File: src/rtl/mio_arbiter_if.sv
// Bus bundle between the MIO arbiter, its two requesters (CPU, debug/loader)
// and the single-port data RAM. The arbiter sits on the slave side.
interface mio_arbiter_if #(
    parameter int ADDR_W = 10
);
    logic              cpu_req;
    logic              cpu_we;
    logic [ADDR_W-1:0] cpu_addr;
    logic [31:0]       cpu_wdata;
    logic [31:0]       cpu_rdata;
    logic              cpu_ready;

    logic              dbg_req;
    logic              dbg_we;
    logic [ADDR_W-1:0] dbg_addr;
    logic [31:0]       dbg_wdata;
    logic [31:0]       dbg_rdata;
    logic              dbg_ack;

    logic [ADDR_W-1:0] ram_addr;
    logic [31:0]       ram_din;
    logic              ram_we;
    logic [31:0]       ram_dout;

    modport slave (
        input  cpu_req, cpu_we, cpu_addr, cpu_wdata,
        output cpu_rdata, cpu_ready,
        input  dbg_req, dbg_we, dbg_addr, dbg_wdata,
        output dbg_rdata, dbg_ack,
        output ram_addr, ram_din, ram_we,
        input  ram_dout
    );

    modport master (
        output cpu_req, cpu_we, cpu_addr, cpu_wdata,
        input  cpu_rdata, cpu_ready,
        output dbg_req, dbg_we, dbg_addr, dbg_wdata,
        input  dbg_rdata, dbg_ack,
        input  ram_addr, ram_din, ram_we,
        output ram_dout
    );
endinterface

File: src/rtl/mio_arbiter.sv
// Round-robin arbiter/sequencer sharing RAM_B between the CPU and the debug port,
// one transaction in flight, read latency absorbed as WAIT cycles.
//
// state | meaning
// IDLE  | no transaction; arbitrate and latch the winner's request
// ISSUE | drive latched address/data to RAM, ram_we pulses for writes
// WAIT  | RD_LAT cycles of RAM read latency, rdata captured on the last
// DONE  | completion to owner (dbg_ack or cpu_ready), then back to IDLE
module mio_arbiter #(
    parameter int ADDR_W = 10,
    parameter int RD_LAT = 1
) (
    input  logic           clk,
    input  logic           RSTN,
    mio_arbiter_if.slave   bus,
    output logic           busy,
    output logic           owner
);

    typedef enum logic [1:0] {
        IDLE  = 2'd0,
        ISSUE = 2'd1,
        WAIT  = 2'd2,
        DONE  = 2'd3
    } state_t;

    localparam logic [1:0] WAIT_LOAD = 2'(RD_LAT - 1);

    state_t            state;
    logic [1:0]        wait_cnt;
    logic              owner_q;
    logic              ram_we_q;
    logic [ADDR_W-1:0] ram_addr_q;
    logic [31:0]       ram_din_q;
    logic [31:0]       cpu_rdata_q;
    logic [31:0]       dbg_rdata_q;
    logic              dbg_ack_q;
    logic              grant_dbg;

    // On a tie the port that did not win last time gets the RAM.
    assign grant_dbg = bus.dbg_req & (~bus.cpu_req | ~owner_q);

    always_ff @(posedge clk or negedge RSTN) begin
        if (!RSTN) begin
            state       <= IDLE;
            wait_cnt    <= 2'd0;
            owner_q     <= 1'b1;
            ram_we_q    <= 1'b0;
            ram_addr_q  <= '0;
            ram_din_q   <= '0;
            cpu_rdata_q <= '0;
            dbg_rdata_q <= '0;
            dbg_ack_q   <= 1'b0;
        end else begin
            dbg_ack_q <= 1'b0;
            case (state)
                IDLE: begin
                    if (bus.cpu_req | bus.dbg_req) begin
                        owner_q    <= grant_dbg;
                        ram_we_q   <= grant_dbg ? bus.dbg_we    : bus.cpu_we;
                        ram_addr_q <= grant_dbg ? bus.dbg_addr  : bus.cpu_addr;
                        ram_din_q  <= grant_dbg ? bus.dbg_wdata : bus.cpu_wdata;
                        state      <= ISSUE;
                    end
                end
                ISSUE: begin
                    ram_we_q <= 1'b0;
                    if (ram_we_q) begin
                        dbg_ack_q <= owner_q;
                        state     <= DONE;
                    end else begin
                        wait_cnt <= WAIT_LOAD;
                        state    <= WAIT;
                    end
                end
                WAIT: begin
                    if (wait_cnt == 2'd0) begin
                        if (owner_q) begin
                            dbg_rdata_q <= bus.ram_dout;
                        end else begin
                            cpu_rdata_q <= bus.ram_dout;
                        end
                        dbg_ack_q <= owner_q;
                        state     <= DONE;
                    end else begin
                        wait_cnt <= wait_cnt - 2'd1;
                    end
                end
                DONE: begin
                    ram_addr_q <= '0;
                    ram_din_q  <= '0;
                    state      <= IDLE;
                end
                default: state <= IDLE;
            endcase
        end
    end

    // A CPU that is not requesting must never see a stall.
    assign bus.cpu_ready = ~bus.cpu_req | ((state == DONE) & ~owner_q);
    assign bus.cpu_rdata = cpu_rdata_q;
    assign bus.dbg_rdata = dbg_rdata_q;
    assign bus.dbg_ack   = dbg_ack_q;
    assign bus.ram_addr  = ram_addr_q;
    assign bus.ram_din   = ram_din_q;
    assign bus.ram_we    = ram_we_q;
    assign busy          = (state != IDLE);
    assign owner         = owner_q;

endmodule

File: src/flat_wrapper.sv
// flat-port wrapper written by rule: the top's interface ports become plain ports
module mio_arbiter_flat 
#(
    parameter int ADDR_W = 10,
    parameter int RD_LAT = 1
)
  (clk, RSTN, busy, owner, bus_cpu_req, bus_cpu_we, bus_cpu_addr, bus_cpu_wdata, bus_cpu_rdata, bus_cpu_ready, bus_dbg_req, bus_dbg_we, bus_dbg_addr, bus_dbg_wdata, bus_dbg_rdata, bus_dbg_ack, bus_ram_addr, bus_ram_din, bus_ram_we, bus_ram_dout);
  mio_arbiter_if #(.ADDR_W(ADDR_W)) bus_i ();
  input  logic clk;
  input  logic RSTN;
  output logic busy;
  output logic owner;
  input wire logic [$bits(bus_i.cpu_req)-1:0] bus_cpu_req;
  input wire logic [$bits(bus_i.cpu_we)-1:0] bus_cpu_we;
  input wire logic [$bits(bus_i.cpu_addr)-1:0] bus_cpu_addr;
  input wire logic [$bits(bus_i.cpu_wdata)-1:0] bus_cpu_wdata;
  output wire logic [$bits(bus_i.cpu_rdata)-1:0] bus_cpu_rdata;
  output wire logic [$bits(bus_i.cpu_ready)-1:0] bus_cpu_ready;
  input wire logic [$bits(bus_i.dbg_req)-1:0] bus_dbg_req;
  input wire logic [$bits(bus_i.dbg_we)-1:0] bus_dbg_we;
  input wire logic [$bits(bus_i.dbg_addr)-1:0] bus_dbg_addr;
  input wire logic [$bits(bus_i.dbg_wdata)-1:0] bus_dbg_wdata;
  output wire logic [$bits(bus_i.dbg_rdata)-1:0] bus_dbg_rdata;
  output wire logic [$bits(bus_i.dbg_ack)-1:0] bus_dbg_ack;
  output wire logic [$bits(bus_i.ram_addr)-1:0] bus_ram_addr;
  output wire logic [$bits(bus_i.ram_din)-1:0] bus_ram_din;
  output wire logic [$bits(bus_i.ram_we)-1:0] bus_ram_we;
  input wire logic [$bits(bus_i.ram_dout)-1:0] bus_ram_dout;
  assign bus_i.cpu_req = bus_cpu_req;
  assign bus_i.cpu_we = bus_cpu_we;
  assign bus_i.cpu_addr = bus_cpu_addr;
  assign bus_i.cpu_wdata = bus_cpu_wdata;
  assign bus_cpu_rdata = bus_i.cpu_rdata;
  assign bus_cpu_ready = bus_i.cpu_ready;
  assign bus_i.dbg_req = bus_dbg_req;
  assign bus_i.dbg_we = bus_dbg_we;
  assign bus_i.dbg_addr = bus_dbg_addr;
  assign bus_i.dbg_wdata = bus_dbg_wdata;
  assign bus_dbg_rdata = bus_i.dbg_rdata;
  assign bus_dbg_ack = bus_i.dbg_ack;
  assign bus_ram_addr = bus_i.ram_addr;
  assign bus_ram_din = bus_i.ram_din;
  assign bus_ram_we = bus_i.ram_we;
  assign bus_i.ram_dout = bus_ram_dout;
  mio_arbiter #(.ADDR_W(ADDR_W), .RD_LAT(RD_LAT)) u_core (.clk(clk), .RSTN(RSTN), .bus(bus_i), .busy(busy), .owner(owner));
endmodule
File: config.mk
export PLATFORM = asap7
export DESIGN_NAME = mio_arbiter_flat
export DESIGN_NICKNAME = d
export VERILOG_FILES = /design/src/rtl/mio_arbiter_if.sv /design/src/rtl/mio_arbiter.sv /design/src/flat_wrapper.sv
export SDC_FILE = /design/constraint.sdc
export NUM_CORES = 1
export LEC_CHECK = 0
export ABC_AREA = 1
export BUFFER_PORTS_ARGS = -buffer_cell BUFx4_ASAP7_75t_R
export CORE_MARGIN = 1
export CORE_UTILIZATION = 40
export CORNER = BC
export CTS_CLUSTER_SIZE = 40
export DETAILED_ROUTE_END_ITERATION = 12
export PLACE_DENSITY = 0.77
export RECOVER_POWER = 25
export SLEW_MARGIN = 20
export SYNTH_ARGS = -nofsm -noshare
export SYNTH_HDL_FRONTEND = slang
export SYNTH_SLANG_ARGS = --single-unit
File: constraint.sdc
# times in ps, capacitances in fF
create_clock -name clk -period 220 [get_ports clk]
set_clock_uncertainty 10 [all_clocks]
set_input_delay 11 -clock clk [delete_from_list [all_inputs] [get_ports clk]]
set_output_delay 11 -clock clk [all_outputs]
set_load 2 [all_outputs]
==> results.json, run 1 <==
{
  "status": "finished, violations left",
  "violations": "hold timing",
  "grt_max_degree": 51,
  "syn_area_per_cell_um2": 0.1354,
  "grtUsageTotal": 0.1020,
  "clkPwrFrac": 0.166,
  "die_height_um": 17.07,
  "synth_largest_area_cell": "DFFASRHQNx1",
  "drtIter0Drc": 141,
  "crit_path_start": "u_core.state[1]",
  "final_util": 0.7213,
  "cts_tree": "built",
  "switchingPower_w": 0.002300,
  "worstMarginPinSlew_ps": 199.4,
  "p_sw_frac": 0.4129,
  "setup_viol": 0,
  "core_um2": 222.9,
  "slew_headroom": 0.3770,
  "dp_hpwl_um": 1585,
  "r2r_start": "u_core.state[1]",
  "end_kind": "flop",
  "antenna_cells": 0,
  "ys_types": 22,
  "nNetsFinal": 1607,
  "final_cell_area_um2": 160.8,
  "wirelength_um": 2908,
  "dr.pass1.iters": 5,
  "netlist_area_um2": 90.88,
  "power.leakage_nw": 83.06,
  "ioPinCount": 233,
  "drtAntennaViolNets": 0,
  "synth.yosys.warnings": 1,
  "cts_buffers": 17,
  "place_congestion": 0.5429,
  "synth_area_leaders": "DFFASRHQNx1, OAI21x1, INVx1",
  "cts_num_sinks": 113,
  "clk_pin_slew_ps": 12,
  "maxCapViolCount": 0,
  "cp.arrival_ps": 255,
  "fmax_mhz": 4609,
  "fillers": 909,
  "worstPathRequired_ps": 258,
  "grt_pass1_wl_um": 3779,
  "wl_per_cell_um": 1.808,
  "place_area_um2": 121.5,
  "pwr-share-comb": 0.595,
  "drc_errors": 0,
  "vdd_drop_max_uv": 13950,
  "clockBufferDepth": 2,
  "die_x_um": 17.07,
  "numPortBuffers": 232,
  "clk_latency_ps": 62,
  "hp-class": "input port to flop",
  "drive_gt1_frac": 0.5394,
  "crit_end": "u_core.bus.ram_din[12]",
  "reg2reg_depth": 8,
  "critPathMaxFanout": 14,
  "grt-ovfl-total": 0,
  "setup_tns_ps": 0,
  "num_vias": 9260,
  "final.min_clock_period_ps": 217.0,
  "avgViaCountPerCell": 5.759,
  "area_growth_pct": 76.93,
  "slew_violations": 0,
  "synth_top_area_frac": 0.4714,
  "die-area_um2": 291.5,
  "power_frac_seq": 0.239,
  "cp-start-kind": "flop",
  "reg2reg_slack_ps": 3,
  "syn_inst": 671,
  "cts_max_level": 4,
  "internal-power_w": 0.003269,
  "r2r-end": "u_core.bus.ram_din[12]",
  "final_common_cell": "BUFx2",
  "p_total_w": 0.005569,
  "initial_core_util": 0.4077,
  "mostFrequentLayoutCells": "BUFx2, BUFx4, OAI21x1",
  "synth_seq_cells": 113,
  "root_buffer": "BUFx4",
  "synth-seq-area-share": 0.4714,
  "fin_hold_ws_ps": -0.7488,
  "rows": 55,
  "power_density_mw_per_mm2": 34640,
  "finalHoldViolCount": 1,
  "finalCritPeriodShare": 0.9861,
  "grt_pass1_vias": 7889,
  "path_class": "flop to flop"
}
[sequential cells by signal, indices dropped and copies added, names as in the netlist]
name	cells
u_core.bus.cpu_rdata	32
u_core.bus.dbg_ack	1
u_core.bus.dbg_rdata	32
u_core.bus.ram_addr	10
u_core.bus.ram_din	32
u_core.bus.ram_we	1
u_core.owner	1
u_core.state	2
u_core.wait_cnt	2
[cell usage after synthesis]
cell / number
AND2x2: 45
AND2x4: 1
AO21x1: 3
AOI21x1: 3
AOI221x1: 1
BUFx2: 10
BUFx3: 14
BUFx4f: 8
BUFx6f: 6
DFFASRHQNx1: 113
INVx1: 186
INVx2: 1
INVx3: 1
INVx5: 1
NAND2x1: 49
NAND2x2: 4
NOR2x1: 4
NOR2x2: 2
NOR3x1: 1
OAI21x1: 216
OR4x1: 1
TIEHIx1: 1
[per-stage QoR]
step / setup slack, ps / instances
final: 3.049 / 1608
after global placement: 21.76 / 1112
after detailed placement: 23.06 / 1112
after floorplan: 37.04 / 783
after CTS: 1.241 / 1374
after global routing: -2.683 / 1608
[logic make-up (layout without fill, tap and decap cells)]
family,count (synthesis),count (layout),synth area share
DFF,113,113,0.4714
AOI/OAI and AO/OA,223,223,0.2862
and+or+nand+nor,107,107,0.1085
buffers and inverters,227,942,0.1335
other,1,113,0.0004813
[power groups by stage]
stage	sequential, W	clock (W)	combinational [W]
6_report	0.00133	0.000924	0.00331
5_1_grt	0.00134	0.000962	0.00345
4_1_cts	0.00133	0.000931	0.00305
3_5_place_dp	0.00134	0	0.00276
3_3_place_gp	0.00134	0	0.00275
2_1_floorplan	0.00133	0	0.00195
[worst max-delay path, stage by stage (launching register included)]
cell,delay (ps)
DFFASRHQNx1,56
BUFx3,24
NAND2x2,9
NOR2x2,11
BUFx3,33
OAI21x1,15
BUFx2,17
OAI21x1,9
BUFx2,14
[what timing repair did]
action                     CTS  global route
cloned                       0             0
hold buffers               230           233
setup endpoints to repair    1             4
setup buffers                0             1
gates resized for setup      2             2
hold endpoints to repair   180            77
[worst min-delay path by stage]
stage / start / to / slack, ps / cells after the start
3_5_place_dp: RSTN / u_core.bus.cpu_rdata[24] / 19 / 1
5_1_grt: bus_dbg_wdata[30] / u_core.bus.ram_din[30] / 1 / 7
4_1_cts: bus_ram_dout[5] / u_core.bus.dbg_rdata[5] / -41 / 3
2_1_floorplan: RSTN / u_core.owner / -25 / 0
3_3_place_gp: RSTN / u_core.bus.cpu_rdata[24] / 19 / 1
6_report: bus_dbg_req / u_core.bus.ram_we / -0.7 / 7
[per-layer routing]
| layer | track usage | routed length [um] | vias up |
|---|---|---|---|
| M1 | - | - | 3539 |
| M2 | 0.2098 | 876 | 4871 |
| M3 | 0.2074 | 1510 | 719 |
| M4 | 0.05308 | 387 | 131 |
| M5 | 0.03109 | 134 | 0 |
| M6 | 0 | 0 | 0 |
| M7 | 0 | 0 | - |
[cell type report]
class | instances | area [um2] | share of cell area
clock inverters | 12 | 1.560 | 0.009703
clock buffers | 20 | 3.951 | 0.02457
well taps | 110 | 3.208 | 0.01995
repair buffers | 721 | 60.06 | 0.3735
inverters | 189 | 8.369 | 0.05205
multi-input cells | 330 | 35.87 | 0.2231
flip-flops and latches | 113 | 42.84 | 0.2664
tie cells | 113 | 4.943 | 0.03074
Note: power is estimated with default switching activity, not from simulation.
==> inputs of run 2 (changes only) <==
- clock period: 220 -> 230 ps (I/O delays scaled with it)
==> run 2 against run 1 <==
Net effect:
- the run ends with setup timing unresolved
- clock power shrank 3.1%
- combinational power shrank 2%
- utilization decreased by 0.86 points
- critical endpoint is now u_core.bus.cpu_rdata[21]
- largest power group unchanged
==> results.json, run 2 (synthesis gave the netlist of run 1 again) <==
{
  "final.min_clock_period_ps": 240.5,
  "die_x_um": 17.07,
  "end_kind": "flop",
  "worstMarginPinSlew_ps": 211.9,
  "cts_num_sinks": 113,
  "root_buffer": "BUFx4",
  "dp_hpwl_um": 1556,
  "wl_m3_um": 1490,
  "violations": "setup timing",
  "grt_max_degree": 65,
  "fin_hold_ws_ps": 4.482,
  "avgViaCountPerCell": 5.745,
  "cts_tree": "built",
  "finalHoldViolCount": 0,
  "cts_buffers": 17,
  "reg2reg_depth": 7,
  "vdd_drop_max_uv": 16780,
  "fmax_mhz": 4158,
  "slew_violations": 0,
  "cts_max_level": 4,
  "die_height_um": 17.07,
  "finalCritPeriodShare": 1.046,
  "hp-start": "bus_dbg_wdata[10]",
  "ioPinCount": 233,
  "initial_core_util": 0.4077,
  "drc_errors": 0,
  "wirelength_um": 2840,
  "mostFrequentLayoutCells": "BUFx2, BUFx4, OAI21x1",
  "p_total_w": 0.005398,
  "worstPathRequired_ps": 266,
  "setup_viol": 18,
  "die-area_um2": 291.5,
  "power_density_mw_per_mm2": 33980,
  "grtUsageTotal": 0.09953,
  "numPortBuffers": 232,
  "setup_tns_ps": -128.5,
  "antenna_cells": 0,
  "maxCapViolCount": 0,
  "core_um2": 222.9,
  "wl_per_cell_um": 1.794,
  "cp-start-kind": "flop",
  "dp_slack_ps": 27.49,
  "clk_pin_slew_ps": 11,
  "num_vias": 9095,
  "setup_ws_ps": -10.49,
  "wl_m2_um": 853,
  "rows": 55,
  "r2r_start": "u_core.state[0]",
  "status": "finished, violations left",
  "cp.arrival_ps": 276,
  "hp-class": "input port to flop",
  "critPathMaxFanout": 64,
  "place_congestion": 0.5468,
  "grt_pass1_vias": 7765,
  "fillers": 899,
  "drive_gt1_frac": 0.5316,
  "drtIter0Drc": 76,
  "power.leakage_nw": 82.28,
  "area_growth_pct": 74.81,
  "final_util": 0.7126,
  "crit_path_start": "u_core.state[0]",
  "grt_pass1_wl_um": 3731,
  "drtAntennaViolNets": 0,
  "grt-ovfl-total": 0,
  "dr.pass1.iters": 4,
  "slew_headroom": 0.3378,
  "min_path_cells": 7,
  "clk_latency_ps": 61,
  "final_common_cell": "BUFx2",
  "clockBufferDepth": 2,
  "path_class": "flop to flop",
  "m4RoutedLength_um": 390,
  "nNetsFinal": 1582
}
run 2: routing by layer:
metal	part of all wire	vias up	global-route usage
M1	-	3489	-
M6	0	0	0
M3	0.52	661	0.1994
M7	0	-	0
M4	0.14	122	0.05485
M2	0.30	4823	0.2075
M5	0.038	0	0.02770
run 2: metrics by stage:
| step | cells | cell area (um2) |
|---|---|---|
| floorplan | 783 | 95.78 |
| global route | 1583 | 158.9 |
| detailed placement | 1110 | 121.6 |
| CTS | 1373 | 143.6 |
| global placement | 1110 | 121.6 |
| finish | 1583 | 158.9 |
run 2: path summary, 6_finish.rpt:
kind | slack [ps] | to
min | 4 | u_core.bus.ram_din[10]
max reg2reg | -10 | u_core.bus.cpu_rdata[21]
min in group asynchronous | 9 | u_core.owner
min reg2reg | 34 | u_core.bus.cpu_rdata[4]
max in group asynchronous | 112 | u_core.bus.ram_din[8]
max | -10 | u_core.bus.cpu_rdata[21]
run 2: cell type report:
class,count,area [um2],share of cell area
Clock buffer,22,4.301,0.02707
Tap cell,110,3.208,0.02019
Inverter,189,8.369,0.05268
Tie cell,113,4.943,0.03111
Sequential cell,113,42.84,0.2696
Timing Repair Buffer,696,58.45,0.3679
Clock inverter,10,0.8894,0.005598
Multi-Input combinational cell,330,35.87,0.2258
run 2: timing repair:
item                       4_1_cts  5_1_grt
hold buffers                   231      208
pin swaps                        0        0
cloned                           0        0
setup buffers                    0        2
hold endpoints to repair       167      142
setup endpoints to repair        1        6
gates resized for setup          3        1
run 2: power breakdown:
group | switching (W) | leakage (nW) | internal, W
logic | 0.00173 | 64.9 | 0.00150
clock network | 0.000352 | 4.71 | 0.000543
registers | 0.000106 | 12.7 | 0.00117
run 2: worst max-delay path: stages (launching register included):
cell and delay (ps):
DFFASRHQNx1 48, INVx3 15, NOR2x2 14, NAND2x2 13
BUFx6f 26, OAI21x1 21, OAI21x1 10, BUFx2 15
==> inputs of run 3 (changes only) <==
- PLACE_DENSITY: 0.77 -> 0.74
==> run 3 against run 2 <==
Net effect:
- largest power group unchanged
- clock power increased by 0.7%
- cell count decreased by 0.63%
- the flow now finishes without violations
- hold slack got worse by 2.8 ps
- die area unchanged
- setup slack improved by 18 ps
- largest cell class unchanged
- highest routed layer unchanged
==> results.json, run 3 (synthesis gave the netlist of run 1 again) <==
{
  "die_height_um": 17.07,
  "clk_latency_ps": 61,
  "reg2reg_depth": 8,
  "finalCritPeriodShare": 0.9663,
  "rows": 55,
  "cts_num_sinks": 113,
  "worstPathRequired_ps": 266,
  "area_growth_pct": 74.28,
  "busiest_layer": "M3",
  "core_um2": 222.9,
  "ioPinCount": 233,
  "r2r_start": "u_core.state[1]",
  "crit_path_start": "u_core.state[1]",
  "grt-ovfl-total": 0,
  "drtIter0Drc": 103,
  "grt_use_m4": 0.05990,
  "dp_hpwl_um": 1575,
  "power.leakage_nw": 82.25,
  "critPathMaxFanout": 11,
  "setup_tns_ps": 0,
  "maxCapViolCount": 0,
  "place_congestion": 0.5538,
  "crit_family": "buffers and inverters",
  "cts_buffers": 17,
  "avgViaCountPerCell": 5.747,
  "wirelength_um": 2747,
  "final.min_clock_period_ps": 222.3,
  "end_kind": "flop",
  "final_cell_area_um2": 158.4,
  "grtUsageTotal": 0.1004,
  "initial_core_util": 0.4077,
  "slew_headroom": 0.4005,
  "num_vias": 9040,
  "path_class": "flop to flop",
  "worstPathCellList": "BUFx3 -> NAND2x2 -> NOR2x2 -> BUFx3 -> OAI21x1 -> BUFx2 -> OAI21x1 -> BUFx2",
  "die-area_um2": 291.5,
  "root_buffer": "BUFx4",
  "hp-class": "input port to flop",
  "p_total_w": 0.005399,
  "fillers": 983,
  "r2r-end": "u_core.bus.ram_din[10]",
  "numPortBuffers": 232,
  "clk_pin_slew_ps": 11,
  "reg2reg_slack_ps": 8,
  "finalHoldViolCount": 0,
  "cp.arrival_ps": 258,
  "cpPeakStageDelay_ps": 53,
  "drtAntennaViolNets": 0,
  "m3_usage": 0.2068,
  "grt_pass1_vias": 7772,
  "dr.pass1.iters": 4,
  "cts_tree": "built",
  "nNetsFinal": 1572,
  "mostFrequentLayoutCells": "BUFx2, BUFx4, OAI21x1",
  "die_x_um": 17.07,
  "grt_max_degree": 65,
  "slew_violations": 0,
  "final_cell_count_no_fill": 1573,
  "critical_path.slowest_cell": "DFFASRHQNx1",
  "cts_max_level": 4,
  "wl_per_cell_um": 1.746,
  "fmax_mhz": 4499,
  "status": "finished clean",
  "grtUsagem2": 0.2007,
  "clockBufferDepth": 2,
  "power_density_mw_per_mm2": 34090,
  "cp-start-kind": "flop",
  "cp.depth": 8,
  "drc_errors": 0,
  "final_common_cell": "BUFx2",
  "crit_buf_inv": 4,
  "setup_viol": 0,
  "vdd_drop_max_uv": 13180,
  "drive_gt1_frac": 0.5284,
  "grt_pass1_wl_um": 3734,
  "worstMarginPinSlew_ps": 191.8,
  "antenna_cells": 0,
  "dp.cells": 1110,
  "rsz0062_at_grt": "false",
  "crit_end": "u_core.bus.ram_din[10]",
  "place_area_um2": 121.8
}
-- run 3: cell count changes in the layout (fill, tap and decap cells not counted) --
cell / delta
BUFx8: -1
BUFx2: -10
BUFx12: +1
INVx4: +1
BUFx4f: +1
BUFx3: +1
BUFx6f: -3
INVx5: -1
BUFx24: +1
-- run 3: how the worst min path moves through the flow --
stage	startpoint	end	slack [ps]	cells after the start
final	bus_cpu_req	u_core.state[0]	2	6
after global routing	bus_cpu_req	u_core.state[0]	2	6
after CTS	bus_ram_dout[10]	u_core.bus.dbg_rdata[10]	-40	3
after detailed placement	RSTN	u_core.bus.dbg_rdata[25]	17	1
after global placement	RSTN	u_core.bus.dbg_rdata[25]	19	1
after floorplan	RSTN	u_core.owner	-24	0
-- run 3: tightest hold or removal path: stages --
cell and delay [ps]:
BUFx2 11, BUFx4 19, NOR2x1 10, BUFx2 15
AOI21x1 6, BUFx2 13
-- run 3: layer usage --
layer | vias to the layer above | routed length (um)
M1 | 3469 | -
M3 | 642 | 1438
M6 | 0 | 0
M7 | - | 0
M5 | 0 | 99
M4 | 121 | 385
M2 | 4808 | 823
-- run 3: what timing repair did --
action / 4_1_cts / 5_1_grt
hold buffers: 232 / 198
setup buffers: 0 / 1
endpoints found under the hold margin: 155 / 84
endpoints found under the setup margin: 0 / 2
resized for setup: 0 / 1
-- run 3: metrics by stage --
step                      utilization  hold WS [ps]  setup slack (ps)
after floorplan                     -        -24.29             47.04
after global placement         0.5463         19.48             38.57
after detailed placement       0.5463         16.79             37.73
after CTS                      0.6457        -40.19            0.3684
after global routing           0.7105         1.775            0.9739
final                          0.7105         1.675             7.744
-- run 3: area by class of cell --
| class | instances | area (um2) | share of cell area |
|---|---|---|---|
| tie cells | 113 | 4.943 | 0.03121 |
| repair buffers | 686 | 57.93 | 0.3657 |
| well taps | 110 | 3.208 | 0.02025 |
| multi-input cells | 330 | 35.87 | 0.2265 |
| clock inverters | 10 | 0.8748 | 0.005523 |
| flip-flops and latches | 113 | 42.84 | 0.2705 |
| inverters | 189 | 8.369 | 0.05284 |
| clock buffers | 22 | 4.359 | 0.02752 |
-- run 3: where the power goes --
| group | total, W | internal (W) | leakage, nW | switching (W) |
|---|---|---|---|---|
| combinational | 0.00323 | 0.00150 | 64.8 | 0.00172 |
| sequential | 0.00127 | 0.00117 | 12.7 | 0.000106 |
| clock | 0.000901 | 0.000552 | 4.77 | 0.000349 |
| total | 0.00540 | 0.00322 | 82.2 | 0.00218 |
